**src/rtl/iic_txn_ctrl.sv**
```systemverilog
// Register-level I2C transaction sequencer: expands one register read/write
// command into START/WRITE/READ/STOP micro-ops paced on the core busy handshake.
module iic_txn_ctrl #(
  parameter int TIMEOUT_CYCLES = 4096,
  parameter int TW             = 12
) (
  input  logic       clock,
  input  logic       reset_n,
  input  logic       cmd_valid,
  output logic       cmd_ready,
  input  logic       cmd_rw,
  input  logic [6:0] cmd_dev,
  input  logic [7:0] cmd_reg,
  input  logic [7:0] cmd_wdata,
  output logic       rsp_valid,
  output logic [7:0] rsp_rdata,
  output logic       rsp_err,
  output logic       core_start,
  output logic       core_stop,
  output logic       core_rw,
  output logic [7:0] core_din,
  input  logic       core_busy,
  input  logic [7:0] core_dout
);

  typedef enum logic [2:0] {
    S_IDLE,
    S_ISSUE,
    S_WAIT_HI,
    S_WAIT_LO,
    S_DONE
  } state_t;

  typedef enum logic [1:0] {
    OP_START,
    OP_WRITE,
    OP_READ,
    OP_STOP
  } op_kind_t;

  typedef struct packed {
    op_kind_t   kind;
    logic [7:0] data;
  } op_t;

  // The watchdog fires on the TIMEOUT_CYCLES-th counted wait cycle, so the
  // counter only ever has to hold TIMEOUT_CYCLES-1.
  localparam int TMO_M1 = (TIMEOUT_CYCLES > 0) ? TIMEOUT_CYCLES - 1 : 0;
  localparam logic [TW-1:0] TMO_LAST = TW'(TMO_M1);
  localparam bit TMO_EN = (TIMEOUT_CYCLES > 0);

  function automatic op_t op_decode(input logic [2:0] step, input logic rw,
                                    input logic [6:0] dev, input logic [7:0] ra,
                                    input logic [7:0] wd);
    op_t op;
    op.kind = OP_STOP;
    op.data = 8'h00;
    if (!rw) begin
      case (step)
        3'd0:    begin op.kind = OP_START; op.data = {dev, 1'b0}; end
        3'd1:    begin op.kind = OP_WRITE; op.data = ra;          end
        3'd2:    begin op.kind = OP_WRITE; op.data = wd;          end
        default: begin op.kind = OP_STOP;  op.data = 8'h00;       end
      endcase
    end else begin
      case (step)
        3'd0:    begin op.kind = OP_START; op.data = {dev, 1'b0}; end
        3'd1:    begin op.kind = OP_WRITE; op.data = ra;          end
        3'd2:    begin op.kind = OP_STOP;  op.data = 8'h00;       end
        3'd3:    begin op.kind = OP_START; op.data = {dev, 1'b1}; end
        3'd4:    begin op.kind = OP_READ;  op.data = 8'h00;       end
        default: begin op.kind = OP_STOP;  op.data = 8'h00;       end
      endcase
    end
    return op;
  endfunction

  state_t        state_q, state_d;
  logic [2:0]    step_q, step_d;
  logic [TW-1:0] wdog_q, wdog_d;
  logic          rw_q, rw_d;
  logic [6:0]    dev_q, dev_d;
  logic [7:0]    regaddr_q, regaddr_d;
  logic [7:0]    wdata_q, wdata_d;
  logic [7:0]    rdata_q, rdata_d;
  logic          core_rw_q, core_rw_d;
  logic [7:0]    core_din_q, core_din_d;

  op_t        op_cur;
  op_t        op_nxt;
  logic [2:0] last_step;
  logic       tmo_hit;
  logic       timeout;

  assign op_cur    = op_decode(step_q, rw_q, dev_q, regaddr_q, wdata_q);
  assign last_step = rw_q ? 3'd5 : 3'd3;
  assign tmo_hit   = TMO_EN && (wdog_q == TMO_LAST);

  always_comb begin
    state_d    = state_q;
    step_d     = step_q;
    wdog_d     = wdog_q;
    rw_d       = rw_q;
    dev_d      = dev_q;
    regaddr_d  = regaddr_q;
    wdata_d    = wdata_q;
    rdata_d    = rdata_q;
    core_rw_d  = core_rw_q;
    core_din_d = core_din_q;
    cmd_ready  = 1'b0;
    rsp_valid  = 1'b0;
    rsp_err    = 1'b0;
    core_start = 1'b0;
    core_stop  = 1'b0;
    timeout    = 1'b0;
    op_nxt     = '0;

    case (state_q)
      S_IDLE: begin
        cmd_ready = reset_n;
        if (cmd_valid && reset_n) begin
          rw_d      = cmd_rw;
          dev_d     = cmd_dev;
          regaddr_d = cmd_reg;
          wdata_d   = cmd_wdata;
          step_d    = 3'd0;
          state_d   = S_ISSUE;
        end
      end
      S_ISSUE: begin
        if (op_cur.kind == OP_STOP) core_stop = 1'b1;
        else                        core_start = 1'b1;
        wdog_d  = '0;
        state_d = S_WAIT_HI;
      end
      S_WAIT_HI: begin
        if (core_busy) begin
          wdog_d  = '0;
          state_d = S_WAIT_LO;
        end else if (tmo_hit) begin
          timeout = 1'b1;
        end else begin
          wdog_d = wdog_q + TW'(1);
        end
      end
      S_WAIT_LO: begin
        if (!core_busy) begin
          if (op_cur.kind == OP_READ) rdata_d = core_dout;
          if (step_q == last_step) begin
            state_d = S_DONE;
          end else begin
            step_d  = step_q + 3'd1;
            state_d = S_ISSUE;
          end
        end else if (tmo_hit) begin
          timeout = 1'b1;
        end else begin
          wdog_d = wdog_q + TW'(1);
        end
      end
      S_DONE: begin
        rsp_valid = 1'b1;
        state_d   = S_IDLE;
      end
      default: state_d = S_IDLE;
    endcase

    // Abort: report the error and release the bus with a STOP in the same cycle.
    if (timeout) begin
      rsp_valid = 1'b1;
      rsp_err   = 1'b1;
      core_stop = 1'b1;
      state_d   = S_IDLE;
    end

    // Load the byte/direction as ISSUE is entered so they are already valid
    // during the pulse and stay put until the core finishes the op.
    op_nxt = op_decode(step_d, rw_d, dev_d, regaddr_d, wdata_d);
    if (state_d == S_ISSUE && state_q != S_ISSUE) begin
      core_rw_d  = (op_nxt.kind == OP_READ);
      core_din_d = (op_nxt.kind == OP_START || op_nxt.kind == OP_WRITE) ? op_nxt.data : 8'h00;
    end
  end

  always_ff @(posedge clock) begin
    if (!reset_n) begin
      state_q    <= S_IDLE;
      step_q     <= 3'd0;
      wdog_q     <= '0;
      rw_q       <= 1'b0;
      dev_q      <= 7'h00;
      regaddr_q  <= 8'h00;
      wdata_q    <= 8'h00;
      rdata_q    <= 8'h00;
      core_rw_q  <= 1'b0;
      core_din_q <= 8'h00;
    end else begin
      state_q    <= state_d;
      step_q     <= step_d;
      wdog_q     <= wdog_d;
      rw_q       <= rw_d;
      dev_q      <= dev_d;
      regaddr_q  <= regaddr_d;
      wdata_q    <= wdata_d;
      rdata_q    <= rdata_d;
      core_rw_q  <= core_rw_d;
      core_din_q <= core_din_d;
    end
  end

  assign rsp_rdata = rdata_q;
  assign core_rw   = core_rw_q;
  assign core_din  = core_din_q;

endmodule

```
**config.mk**
```make
export PLATFORM = ihp-sg13g2
export DESIGN_NAME = iic_txn_ctrl
export DESIGN_NICKNAME = d
export VERILOG_FILES = /design/src/rtl/iic_txn_ctrl.sv
export SDC_FILE = /design/constraint.sdc
export NUM_CORES = 1
export LEC_CHECK = 0
export ABC_AREA = 1
export BUFFER_PORTS_ARGS = -buffer_cell sg13g2_buf_2
export CAP_MARGIN = 10
export CORE_ASPECT_RATIO = 0.5
export CORE_MARGIN = 17
export CORE_UTILIZATION = 55
export DETAILED_ROUTE_END_ITERATION = 8
export GPL_TIMING_DRIVEN = 0
export PLACE_DENSITY = 0.82
export SKIP_LAST_GASP = 1
export SLEW_MARGIN = 20
export SYNTH_ARGS = -nofsm -noshare
export SYNTH_HDL_FRONTEND = slang
export SYNTH_SLANG_ARGS = --single-unit
```
**constraint.sdc**
```tcl
create_clock -name clock -period 4.35 [get_ports clock]
set_input_delay 0.87 -clock clock [delete_from_list [all_inputs] [get_ports clock]]
set_output_delay 0.87 -clock clock [all_outputs]
set_load 0.02 [all_outputs]
```
==> results, run 1 <==
- Excluding fillers, the count of instances in the completed layout stands at 564.
- The sequential fraction of design power is 46.8%.
- For the worst flop-to-flop path, the logic depth is 13.
- Of the total power, the share spent switching nets is 17.32%.
- From synthesis to final layout, the design area changed by 31.96%.
- The maximum number of pins on one net before global-route repair is 17.
- The number of resized instances in the post-cts repair step is 0.
- The worst setup path is captured at a primary output.
- For the worst-skew pair, the clock arrives at the later sink with an insertion delay of 0.29 ns.
- The remaining global-route overflow is 0.
- The share of the Yosys chip area taken by registers is 49.67%.
- Cells with a size suffix above 1 make up 17.38% of the layout.
- In this run the power spent charging and discharging nets is 0.2863 mW.
- The final worst hold slack is 0.2851 ns.
- The Metal4 layer wire length in the routed design is 335 µm.
- sg13g2_dfrbpq_1 takes more of the synthesized area than any other cell.
- In this run, the clock network consumes 45.8% of the power.
- The area of the die is 19,150 µm².
- The remaining routing DRC violations is 0.
- The setup check on the worst reg-to-reg path leaves a slack of 2.24 ns.
- In this run the worst path has a maximum fanout of 4.
- The area of the mapped netlist is 5819 µm².
- The number of max-fanout violations in the final report is 1.
- Setup repair after global routing left no endpoint under its margin.
- The mean instance size in the synthesized netlist is 14.30 µm².
- The maximum level of the CTS H-tree is 4.
- Adding up every negative setup slack in the final design gives 0 ns.
- The number of pins exceeding their max-slew limit in the final report is 0.
- The multiplexer share of the synthesized area is 0%.
- The number of global-route vias before repair was 2,940.
- The final reports fail on max-fanout violations.
- The CTS clock-pin slew for the worst setup and hold paths is 0.03 ns.
- At the pin with the least slew margin, the transition time is 0.2375 ns.
- Of the total power, combinational logic draws 7.3%.
- The internal power component is 1.367 mW.
- After synthesis, the largest family of logic cells by area is simple AND/OR/NAND/NOR gates.
- The area of the core is 9863 µm².
- The critical path startpoint category is a flip-flop.
- The tightest min-delay check is of the reg -> reg type.
- The proportion of netlist area held by the largest area contributor is 49.67%.
- For this floorplan the total number of well-tap instances is 0.
- The max capacitance violation total is 0.
- Timing would allow up to 0.3795 GHz.
- The CTS tree is built.
- Including well taps, the total number of placed cells is 542.
- The flow ran to the end, but the final reports show violations.
- The number of antenna violations at the first check in global routing is 0.
- The final critical-path share of the clock period is 60.58%.
- The overall track demand over capacity in global routing is 8.849%.
- The hold violation total from the final report is 0.
- The critical path is of the reg -> out type.
- The total of buffers placed on input and output ports is 57.
- The congestion estimate from routability-driven global placement came to 0.4464.
- The clock net in this run drives a total of 59 sinks.
- The setup violation total in the final timing report is 0.
- The starting density of the core is 59.00%.
- STA puts the critical path data required time at 3.48 ns.
- The number of nets in the finished design is 597.
- Counting flops and latches in the post-synthesis netlist gives 59.
- The HPWL reported at the end of detailed placement is 8972 µm.
- The count of cell types in the netlist is 25.
- The first-pass GRT wire length is 18,630 µm.
- The clock period minus worst slack is 2.635 ns.
- The arrival time at the worst endpoint is 1.77 ns.
- The clock buffer count from CTS is 17.
- VDD sags by at most 2.692 mV.
- The worst clock skew is 0.01283 ns.
- The floorplan has 18 rows.
- The Metal3 layer wire length in the routed design is 5208 µm.
- Of the total synthesized cell area, the portion taken by AND, OR, NAND and NOR gates is 29.28%.
- The library cell used most frequently in the layout, excluding fill and tap cells, is sg13g2_nand2_1.
- The number of antenna diodes is 0.
- In this run the remaining antenna-violating nets after routing total 0.
- Dividing the detail-routed wire length by the instance count gives 21.36 µm.
- The total number of vias is 2,911.
- Leaving out fill and tap cells, the most frequent cells in the layout are 63 x sg13g2_nand2_1, 59 x sg13g2_dfrbpq_1, 59 x sg13g2_tiehi.
- The CTS root buffer is sg13g2_buf_8.
- The hold buffer count at CTS is 0.
- The worst slew margin relative to its limit is 90.53%.
- 58 I/O pins were placed.
- The post-synthesis cell count is 407.
- The count of cells along the worst hold path is 2.
- In this run the power density over the cells is 215.3 nW/µm².
- For this block, the initial DRC count from the detailed router was 217.
- The leakage power is 189.3 nW.
- The ratio of routed vias to standard cells is 5.161.
- The number of iterations in the first detailed-routing pass is 4.
- After clock tree synthesis, the setup repair step added 0 buffers.
- The longest clock path from root to sink contains 2 buffers.
- The die boundary height is 106.7 µm.
- The total of warnings raised by yosys is 1.
- After detailed routing, the total wire length is 12,050 µm.
- The area fraction in compound gates after synthesis is 12.16%.
- The highest layer touched by signal routing is Metal4.
- The post-synthesis xor/xnor area fraction is 1.746%.
- By area the synthesized netlist is led by sg13g2_dfrbpq_1 50%, sg13g2_nand2_1 7.9%, sg13g2_o21ai_1 6.4%.
- From left edge to right edge, the die measures 179.5 µm.
- The wire length the detailed router placed on Metal2 is 6502 µm.
-- critical path: stages (launching register included) --
cell and delay [ns]:
sg13g2_dfrbpq_1 0.23, sg13g2_nand3_1 0.18, sg13g2_nor2_2 0.12, sg13g2_nand4_1 0.22, sg13g2_nor3_2 0.19, sg13g2_nand4_1 0.19
sg13g2_nor2_2 0.10, sg13g2_inv_1 0.08, sg13g2_o21ai_1 0.05, sg13g2_buf_2 0.12
-- state kept, by name (all words and copies together), names as in the netlist --
signal / count
wdata_q: 8
step_q: 3
rw_q: 1
regaddr_q: 8
wdog_q: 12
rsp_rdata: 8
core_din: 8
dev_q: 7
state_q: 3
core_rw: 1
-- path summary, 6_finish.rpt --
| kind | from | endpoint |
|---|---|---|
| min reg2reg | rsp_rdata[7] | rsp_rdata[7] |
| max reg2reg | state_q[2] | core_din[2] |
| max | wdog_q[1] | core_stop |
| min | rsp_rdata[7] | rsp_rdata[7] |
-- power groups by stage --
| stage | sequential (mW) | clock (mW) | combinational [mW] |
|---|---|---|---|
| final | 0.775 | 0.758 | 0.121 |
| after global routing | 0.776 | 0.791 | 0.135 |
| after CTS | 0.774 | 0.767 | 0.119 |
| after detailed placement | 0.780 | 0 | 0.117 |
| after global placement | 0.779 | 0 | 0.110 |
| after floorplan | 0.784 | 0 | 0.0694 |
-- synthesized netlist by cell type --
library cell	instances
sg13g2_dfrbpq_1	59
sg13g2_and2_1	2
sg13g2_xnor2_1	7
sg13g2_nand4_1	3
sg13g2_buf_1	13
sg13g2_nor2b_1	10
sg13g2_nor2_2	4
sg13g2_nor2b_2	2
sg13g2_nand3b_1	7
sg13g2_buf_4	3
sg13g2_and3_1	1
sg13g2_nor3_1	6
sg13g2_tiehi	1
sg13g2_a21oi_2	10
sg13g2_a21oi_1	21
sg13g2_nor3_2	1
sg13g2_or2_1	1
sg13g2_nand2_1	63
sg13g2_inv_2	3
sg13g2_inv_1	44
sg13g2_buf_2	1
sg13g2_nand2b_1	27
sg13g2_o21ai_1	41
sg13g2_nor2_1	49
sg13g2_nand3_1	28
-- cells by family (layout without fill, tap and decap cells) --
family,Yosys count,count (layout)
XOR/XNOR,7,7
other,1,59
flip-flops,59,59
AND/OR/NAND/NOR,204,204
buffers and inverters,64,163
AO/OA/AOI/OAI,72,72
-- routing by layer --
| metal | GRT usage, % | vias up |
|---|---|---|
| Metal2 | 22.41 | 1259 |
| Metal4 | 0 | 0 |
| Metal1 | - | 1595 |
| Metal5 | 0 | - |
| Metal3 | 14.05 | 57 |
-- layout make-up --
cell class | count | area (µm²)
Buffer | 17 | 147.0
Clock buffer | 17 | 749.3
Clock inverter | 5 | 27.22
Fill cell | 434 | 2185
Inverter | 47 | 261.3
Multi-Input combinational cell | 283 | 2513
Sequential cell | 59 | 2890
Tie cell | 59 | 428.2
Timing Repair Buffer | 77 | 662.3
-- metrics by stage --
step                worst slack, ns  total power, mW  cell area (µm²)  utilization [%]
floorplan                     2.069           0.8530             6240                -
global placement              1.934           0.8889             6757            68.51
detailed placement            1.625           0.8971             6902            69.98
CTS                           1.723            1.660             7679            77.85
global route                  1.577            1.702             7679            77.85
finish                        1.715            1.653             7679            77.85
No activity file was read; power rests on OpenSTA's default activity.
==> run 2, diff against run 1 <==
ABC_AREA = 0   (was 1)
clock period = 2.6 ns   (was 4.35 ns; I/O delays follow)
==> run 2 against run 1 <==
Compared with the run above: the run still ends with max-fanout violations unresolved; clock skew decreased by 0.0063 ns; via count about the same; total power increased by 64%; critical path depth unchanged; synthesized area down 0.65%; register-to-register slack lost 1.4 ns; hold slack improved by 0.019 ns; non-clock buffer count grew 7; synthesized cell count is 15% lower; setup slack got worse by 1.4 ns; sequential share of layout area rose by 0.15 points; cell count shrank 10%; largest cell class unchanged.
==> results, run 2 <==
- The cell type with the highest aggregate area in the netlist is sg13g2_dfrbpq_1 (unchanged).
- The number of global-route vias before repair came to 2,995 (was 2,940).
- The post-synthesis cell count came to 347 (was 407).
- The CTS clock-pin slew for the worst setup and hold paths is 0.03 ns (about the same).
- The total number of vias came to 2,913 (was 2,911).
- The die span in x is 179.0 µm (was 179.5 µm).
- The total setup buffers inserted after CTS was 0 (unchanged).
- The endpoint kind of the worst setup timing path is a primary output (unchanged).
- The post-detailed-placement cell area is 6871 µm² (was 6902 µm²).
- The final worst hold slack is 0.3042 ns (was 0.2851 ns).
- The final weighted congestion in routability-driven placement is 0.4853 (was 0.4464).
- Static timing analysis puts the maximum clock frequency at 0.4473 GHz.
- The floorplan row count was 18 (unchanged).
- Run status: finished, violations left (unchanged).
- The hold buffer count at CTS was 0 (unchanged).
- The remaining routing DRC violations was 0 (unchanged).
- The remaining antenna violation count after routing is 0 (unchanged).
- The wire length the detailed router placed on Metal2 was 6909 µm (was 6502 µm).
- The worst clock skew is 0.006493 ns (was 0.01283 ns).
- The uppermost metal layer occupied by signal nets is Metal5 (was Metal4).
- The top fanout value on the critical path was 8 (was 4).
- The starting density of the core came to 58.80% (was 59.00%).
- The ratio of routed vias to standard cells came to 5.768 (was 5.161).
- The arrival time at the worst endpoint is 1.72 ns (was 1.77 ns).
- The insertion delay of the later-clocked pin in the worst-skew pair is 0.28 ns (was 0.29 ns).
- The switching part of the total is 16.35% (was 17.32%).
- The number of antenna diodes is 0 (unchanged).
- The worst-margin pin slew is 0.4297 ns (was 0.2375 ns).
- The maximum number of pins on one net before global-route repair is 17 (unchanged).
- The type of the most critical hold path is reg -> reg (unchanged).
- The max capacitance violation total came to 0 (unchanged).
- Counting I/O delays and the setup requirement, the final critical path takes 2.236 ns.
- The overall power consumption came to 2.706 mW (was 1.653 mW).
- The overall track demand over capacity in global routing is 9.062% (was 8.849%).
- The worst slew margin relative to its limit is 82.86% (was 90.53%).
- The register bank with the most flops was wdog_q (unchanged).
- The Metal3 layer wire length in the routed design is 4721 µm (was 5208 µm).
- The number of storage elements in the synthesis netlist is 59 (unchanged).
- The final instance area is 7648 µm² (was 7679 µm²).
- The HPWL reported at the end of detailed placement is 9054 µm (was 8972 µm).
- The mean instance size in the synthesized netlist came to 16.66 µm² (was 14.30 µm²).
- The count of cell types in the netlist came to 35 (was 25).
- The number of flip-flops in the largest register is 12 (unchanged).
- The CTS tree is built (unchanged).
- Violations in the final reports: max-fanout violations (unchanged).
- Most numerous cell types in the synthesized netlist: 59 x sg13g2_dfrbpq_1, 32 x sg13g2_o21ai_1, 30 x sg13g2_and2_1, 30 x sg13g2_nand2_1, 28 x sg13g2_a21oi_1 (was 63 x sg13g2_nand2_1, 59 x sg13g2_dfrbpq_1, 49 x sg13g2_nor2_1, 44 x sg13g2_inv_1, 41 x sg13g2_o21ai_1).
- The maximum level of the CTS H-tree is 4 (unchanged).
- The area of the core is 9830 µm² (was 9863 µm²).
- The sequential cell area fraction in the yosys report is 50.01% (was 49.67%).
- The accumulated negative setup slack is 0 ns (unchanged).
- The remaining global-route overflow is 0 (unchanged).
- Cell types occupying the most area after synthesis: sg13g2_dfrbpq_1 50%, sg13g2_mux2_1 7.8%, sg13g2_o21ai_1 5.0% (was sg13g2_dfrbpq_1 50%, sg13g2_nand2_1 7.9%, sg13g2_o21ai_1 6.4%).
- The clock sink count came to 59 (unchanged).
- The setup violation total in the final timing report is 0 (unchanged).
- Highest-count cells in the layout ignoring fill and taps: 65 x sg13g2_buf_2, 59 x sg13g2_dfrbpq_1, 59 x sg13g2_tiehi (was 63 x sg13g2_nand2_1, 59 x sg13g2_dfrbpq_1, 59 x sg13g2_tiehi).
- The first-pass GRT wire length is 19,500 µm (was 18,630 µm).
- The number of iterations in the first detailed-routing pass is 4 (unchanged).
- The number of top-level design ports is 58 (unchanged).
- Unrepaired setup endpoints after global routing: no (unchanged).
- The leakage power is 192.0 nW (was 189.3 nW).
- The proportion of netlist area held by the largest area contributor is 50.01% (was 49.67%).
- The most common flop cell mapped by yosys was sg13g2_dfrbpq_1 (unchanged).
- The clock network fraction of design power is 46.7% (was 45.8%).
- The total of buffers placed on input and output ports was 57 (unchanged).
- The number of max-fanout violations in the final report is 1 (unchanged).
- The fraction of layout instances using a drive strength above 1 is 18.22% (was 17.38%).
- The share of the core filled with cells in the final layout is 77.80% (was 77.85%).
- The library cell with the highest instance count after synthesis is sg13g2_dfrbpq_1 (was sg13g2_nand2_1).
- The Metal4 layer wire length in the routed design was 426 µm (was 335 µm).
- The combinational fraction of design power is 6.0% (was 7.3%).
- The final non-filler cell total is 505 (was 564).
- The well-tap cell count is 0 (unchanged).
- The sequential fraction of design power was 47.3% (was 46.8%).
- The hold violation total from the final report came to 0 (unchanged).
- The data required time of the worst path is 2.08 ns (was 3.48 ns).
- The total of warnings raised by yosys is 1 (unchanged).
- The die boundary height came to 106.5 µm (was 106.7 µm).
- The clock buffer count from CTS came to 17 (unchanged).
- The worst IR drop on VDD is 4.370 mV (was 2.692 mV).
- The area of the mapped netlist was 5781 µm² (was 5819 µm²).
- The number of resized instances in the post-cts repair step is 0 (unchanged).
- The average detailed-routed wire length per instance was 23.90 µm (was 21.36 µm).
- The number of nets in the finished design was 538 (was 597).
- The number of antenna violations at the first check in global routing is 0 (unchanged).
- The switching power of the nets is 0.4423 mW (was 0.2863 mW).
- The number of pins exceeding their max-slew limit in the final report is 0 (unchanged).
- The instance count after placement with tap cells included is 483 (was 542).
- The final critical-path setup slack is 0.3644 ns (was 1.715 ns).
- The CTS root buffer is sg13g2_buf_8 (unchanged).
- The routed wire length is 12,070 µm (was 12,050 µm).
- The first-iteration detailed-routing DRC count is 218 (was 217).
- The area of the die came to 19,060 µm² (was 19,150 µm²).
- The most common cell after layout, fill and taps aside is sg13g2_buf_2 (was sg13g2_nand2_1).
- The area growth from synthesis to final layout came to 32.30% (was 31.96%).
- The worst setup slack after placement is 0.6479 ns (was 1.625 ns).
- The type of the worst setup path is reg -> out (unchanged).
- The largest buffer count on any clock path was 2 (unchanged).
- The internal power component is 2.263 mW (was 1.367 mW).
- The critical path startpoint category is a flip-flop (unchanged).
- The ratio of total power to cell area is 353.8 nW/µm² (was 215.3 nW/µm²).
- After layout, the worst path uses 85.99% of the clock period.
run 2: changes by cell type after synthesis, moves of 9 or more:
cell             before  now
sg13g2_a21o_1         0    9
sg13g2_a21oi_2       10    0
sg13g2_nor2_1        49   19
sg13g2_and2_1         2   30
sg13g2_mux2_1         0   25
sg13g2_inv_1         44   10
sg13g2_nand2_1       63   30
sg13g2_a22oi_1        0   16
sg13g2_nand2b_1      27   12
sg13g2_o21ai_1       41   32
sg13g2_nand3_1       28    6
run 2: cell type report:
cell class / instances / area [µm²]
Sequential cell: 59 / 2890
Buffer: 23 / 197.8
Timing Repair Buffer: 78 / 669.5
Tie cell: 59 / 428.2
Multi-Input combinational cell: 253 / 2624
Fill cell: 413 / 2183
Clock buffer: 17 / 749.3
Clock inverter: 5 / 27.22
Inverter: 11 / 61.69
run 2: cells by family (layout without fill, tap and decap cells):
family                    count (synthesis)  after routing  synth area share, %
and+or+nand+nor                         140            140                22.38
other                                     1             59               0.1256
buffers and inverters                    34            134                4.489
muxes                                    25             25                7.848
AOI/OAI and AO/OA                        87             87                14.90
DFF                                      59             59                50.01
xor gates and xnor gates                  1              1               0.2511
run 2: critical path, cell delays in order, from the launching register on:
cell and delay [ns]:
sg13g2_dfrbpq_1 0.24, sg13g2_and4_2 0.22, sg13g2_and3_1 0.16, sg13g2_buf_8 0.09, sg13g2_nand4_1 0.10, sg13g2_buf_2 0.11, sg13g2_buf_1 0.17, sg13g2_nor2_2 0.13
sg13g2_a21o_1 0.11, sg13g2_buf_2 0.10
run 2: routing by layer:
layer | global-route usage, % | vias up
Metal1 | - | 1519
Metal2 | 24.15 | 1303
Metal3 | 13.09 | 87
Metal4 | 0.5405 | 4
Metal5 | 0 | -
run 2: power groups by stage:
stage               clock (mW)  sequential, mW  combinational, mW
CTS                       1.28            1.28              0.159
finish                    1.26            1.28              0.162
detailed placement           0            1.29              0.157
floorplan                    0            1.29             0.0953
global route              1.32            1.28              0.179
global placement             0            1.29              0.146
run 2: path summary, 6_finish.rpt:
check / from / to / slack [ns] / cells past startpoint
setup / recovery: wdog_q[0] / core_stop / 0.36 / 9
hold / removal: rsp_rdata[5] / rsp_rdata[5] / 0.30 / 2
setup reg to reg: rw_q / core_din[1] / 0.80 / 11
hold reg to reg: rsp_rdata[5] / rsp_rdata[5] / 0.30 / 2
==> run 3, diff against run 2 <==
CORE_MARGIN = 20   (was 17)
SETUP_SLACK_MARGIN = 0.02   (was default)
==> run 3 against run 2 <==
Compared with the run above: register-to-register slack better by 0.04 ns; the run still ends with max-fanout violations unresolved; sequential cell count unchanged; clock power hardly changed; combinational power about the same; final area unchanged; largest cell class unchanged; cell count did not move; first-iteration DRC count fell by 5.0%; critical path depth stayed put; maximum frequency is 0.70% higher.
==> results, run 3 (synthesized netlist as in run 2, its figures left out) <==
- Run status: finished, violations left (unchanged).
- Violations in the final reports: max-fanout violations (unchanged).
- The number of antenna diodes is 0 (unchanged).
- The CTS tree is built (unchanged).
- The fraction of layout instances using a drive strength above 1 is 18.22% (unchanged).
- The count of cells along the worst hold path is 2 (unchanged).
- The number of iterations in the first detailed-routing pass is 4 (unchanged).
- The clock network fraction of design power came to 46.7% (about the same).
- The total number of vias was 2,911 (was 2,913).
- The number of nets in the finished design is 538 (unchanged).
- The Metal3 layer wire length in the routed design is 4778 µm (was 4721 µm).
- The maximum level of the CTS H-tree was 4 (unchanged).
- The number of resized instances in the post-cts repair step came to 0 (unchanged).
- The area of the core was 9830 µm² (unchanged).
- The type of the most critical hold path is reg -> reg (unchanged).
- The total of buffers placed on input and output ports is 57 (unchanged).
- The critical path startpoint category is a flip-flop (unchanged).
- The remaining antenna violation count after routing was 0 (unchanged).
- The worst-margin pin slew is 0.4131 ns (was 0.4297 ns).
- The number of antenna violations at the first check in global routing is 0 (unchanged).
- The routed wire length is 12,570 µm (was 12,070 µm).
- The switching part of the total is 16.37% (was 16.35%).
- The arrival time at the worst endpoint is 1.70 ns (was 1.72 ns).
- The Metal4 layer wire length in the routed design is 746 µm (was 426 µm).
- The clock buffer count from CTS is 17 (unchanged).
- The reg2reg setup slack is 0.84 ns (was 0.80 ns).
- The worst clock skew came to 0.004849 ns (was 0.006493 ns).
- The type of the worst setup path is reg -> out (unchanged).
- The final weighted congestion in routability-driven placement is 0.5163 (was 0.4853).
- The worst setup slack after placement is 0.6879 ns (was 0.6479 ns).
- The ratio of total power to cell area came to 353.9 nW/µm² (was 353.8 nW/µm²).
- The timing-limited maximum frequency is 0.4504 GHz (was 0.4473 GHz).
- The Metal4 usage in global routing is 0.7124% (was 0.5405%).
- The die span in x was 185.0 µm (was 179.0 µm).
- The average detailed-routed wire length per instance is 24.90 µm (was 23.90 µm).
- The overall track demand over capacity in global routing came to 8.431% (was 9.062%).
- The leakage power is 195.2 nW (was 192.0 nW).
- The register bank with the most flops is wdog_q (unchanged).
- The area growth from synthesis to final layout was 32.30% (unchanged).
- The ratio of routed vias to standard cells is 5.764 (was 5.768).
- The number of max-fanout violations in the final report was 1 (unchanged).
- The endpoint of the lowest-slack register-to-register path is core_din[1] (unchanged).
- The Metal2 usage is 23.13% (was 24.15%).
- The combinational fraction of design power was 6.0% (about the same).
- The startpoint of the most critical register-to-register path is rw_q (unchanged).
- The insertion delay of the later-clocked pin in the worst-skew pair is 0.29 ns (was 0.28 ns).
- The first-pass GRT wire length was 19,560 µm (was 19,500 µm).
- The count of cells along the worst register-to-register path was 11 (unchanged).
- Highest-count cells in the layout ignoring fill and taps: 65 x sg13g2_buf_2, 59 x sg13g2_dfrbpq_1, 59 x sg13g2_tiehi (unchanged).
- The first-iteration detailed-routing DRC count is 207 (was 218).
- The CTS clock-pin slew for the worst setup and hold paths is 0.03 ns (about the same).
- The most common cell after layout, fill and taps aside was sg13g2_buf_2 (unchanged).
- The filler cell count in the final layout is 399 (was 413).
- The number of global-route vias before repair came to 2,972 (was 2,995).
- The total setup buffers inserted after CTS is 0 (unchanged).
- The remaining global-route overflow is 0 (unchanged).
- The sequential fraction of design power is 47.3% (about the same).
- The number of pins exceeding their max-slew limit in the final report is 0 (unchanged).
- The wire length the detailed router placed on Metal2 was 7048 µm (was 6909 µm).
- The max capacitance violation total is 0 (unchanged).
- The worst min-delay path endpoint is core_rw (was rsp_rdata[5]).
- The instance count after placement with tap cells included is 483 (unchanged).
- The final critical-path setup slack came to 0.3799 ns (was 0.3644 ns).
- The well-tap cell count is 0 (unchanged).
- The internal power component is 2.264 mW (was 2.263 mW).
- The Metal3 capacity usage during global routing is 11.50% (was 13.09%).
- The clock period minus worst slack is 2.220 ns (was 2.236 ns).
- The hold violation total from the final report is 0 (unchanged).
- The floorplan row count is 18 (unchanged).
- The starting density of the core is 58.80% (unchanged).
- The number of top-level design ports is 58 (unchanged).
- The setup violation total in the final timing report is 0 (unchanged).
- The maximum number of pins on one net before global-route repair is 17 (unchanged).
- The CTS root buffer was sg13g2_buf_8 (unchanged).
- The number of flip-flops in the largest register came to 12 (unchanged).
- The largest buffer count on any clock path was 2 (unchanged).
- The top fanout value on the critical path is 8 (unchanged).
- The area of the die was 20,810 µm² (was 19,060 µm²).
- The hold buffer count at CTS is 0 (unchanged).
- The worst slew margin relative to its limit came to 83.53% (was 82.86%).
- The accumulated negative setup slack was 0 ns (unchanged).
- The data required time of the worst path is 2.08 ns (about the same).
- The remaining routing DRC violations is 0 (unchanged).
- The final critical-path share of the clock period is 85.39% (was 85.99%).
- The clock sink count is 59 (unchanged).
- The die boundary height is 112.5 µm (was 106.5 µm).
- The worst hold path startpoint is core_rw (was rsp_rdata[5]).
- Unrepaired setup endpoints after global routing: no (unchanged).
- The endpoint kind of the worst setup timing path is a primary output (unchanged).
- The switching power of the nets was 0.4431 mW (was 0.4423 mW).
- The HPWL reported at the end of detailed placement is 9288 µm (was 9054 µm).
- The worst IR drop on VDD is 26.23 mV (was 4.370 mV).
- The busiest metal layer after global routing is Metal2 (unchanged).
- The final non-filler cell total came to 505 (unchanged).
==> run 3: cell counts in the layout (fill, tap and decap cells not counted) <==
No cell type changed its count.
==> run 3: metrics by stage <==
stage | instance area (µm²) | total power [mW] | hold WS (ns) | utilization (%)
6_report | 7648 | 2.707 | 0.3023 | 77.80
5_1_grt | 7648 | 2.781 | 0.3254 | 77.80
4_1_cts | 7648 | 2.720 | 0.2992 | 77.80
3_5_place_dp | 6871 | 1.448 | 0.2944 | 69.90
3_3_place_gp | 6719 | 1.435 | 0.2924 | 68.35
2_1_floorplan | 6202 | 1.388 | 0.2781 | -
==> run 3: metal layers <==
metal   up-vias  part of all wire [%]
Metal5        -                     0
Metal4        0                   5.9
Metal3      114                    38
Metal2     1283                    56
Metal1     1514                     -
==> run 3: worst max-delay path by stage <==
stage | start | endpoint | cells past startpoint | slack, ns
floorplan | wdog_q[0] | core_stop | 7 | 0.93
global placement | reset_n | cmd_ready | 5 | 0.81
detailed placement | wdog_q[0] | core_stop | 9 | 0.69
CTS | wdog_q[0] | core_stop | 9 | 0.37
global route | wdog_q[0] | core_stop | 9 | 0.25
finish | wdog_q[0] | core_stop | 9 | 0.38
==> run 3: worst max-delay path, cell delays in order (launching register included) <==
cell and delay, ns:
sg13g2_dfrbpq_1 0.24, sg13g2_and4_2 0.22, sg13g2_and3_1 0.15, sg13g2_buf_8 0.09
sg13g2_nand4_1 0.11, sg13g2_buf_2 0.11, sg13g2_buf_1 0.16, sg13g2_nor2_2 0.14
sg13g2_a21o_1 0.11, sg13g2_buf_2 0.10
==> run 3: cell type report <==
| type | count | area [µm²] | share of cell area, % |
|---|---|---|---|
| buffer | 23 | 197.8 | 2.586 |
| clock buffer | 17 | 749.3 | 9.798 |
| timing repair buffer | 78 | 669.5 | 8.754 |
| sequential | 59 | 2890 | 37.79 |
| multi-input combinational | 253 | 2624 | 34.31 |
| clock inverter | 5 | 27.22 | 0.3559 |
| inverter | 11 | 61.69 | 0.8066 |
| tie | 59 | 428.2 | 5.599 |
==> run 3: power by group through the flow <==
stage	sequential (mW)	clock (mW)	combinational (mW)
2_1_floorplan	1.29	0	0.0953
3_3_place_gp	1.29	0	0.146
3_5_place_dp	1.29	0	0.157
4_1_cts	1.28	1.28	0.160
5_1_grt	1.28	1.32	0.178
6_report	1.28	1.26	0.163
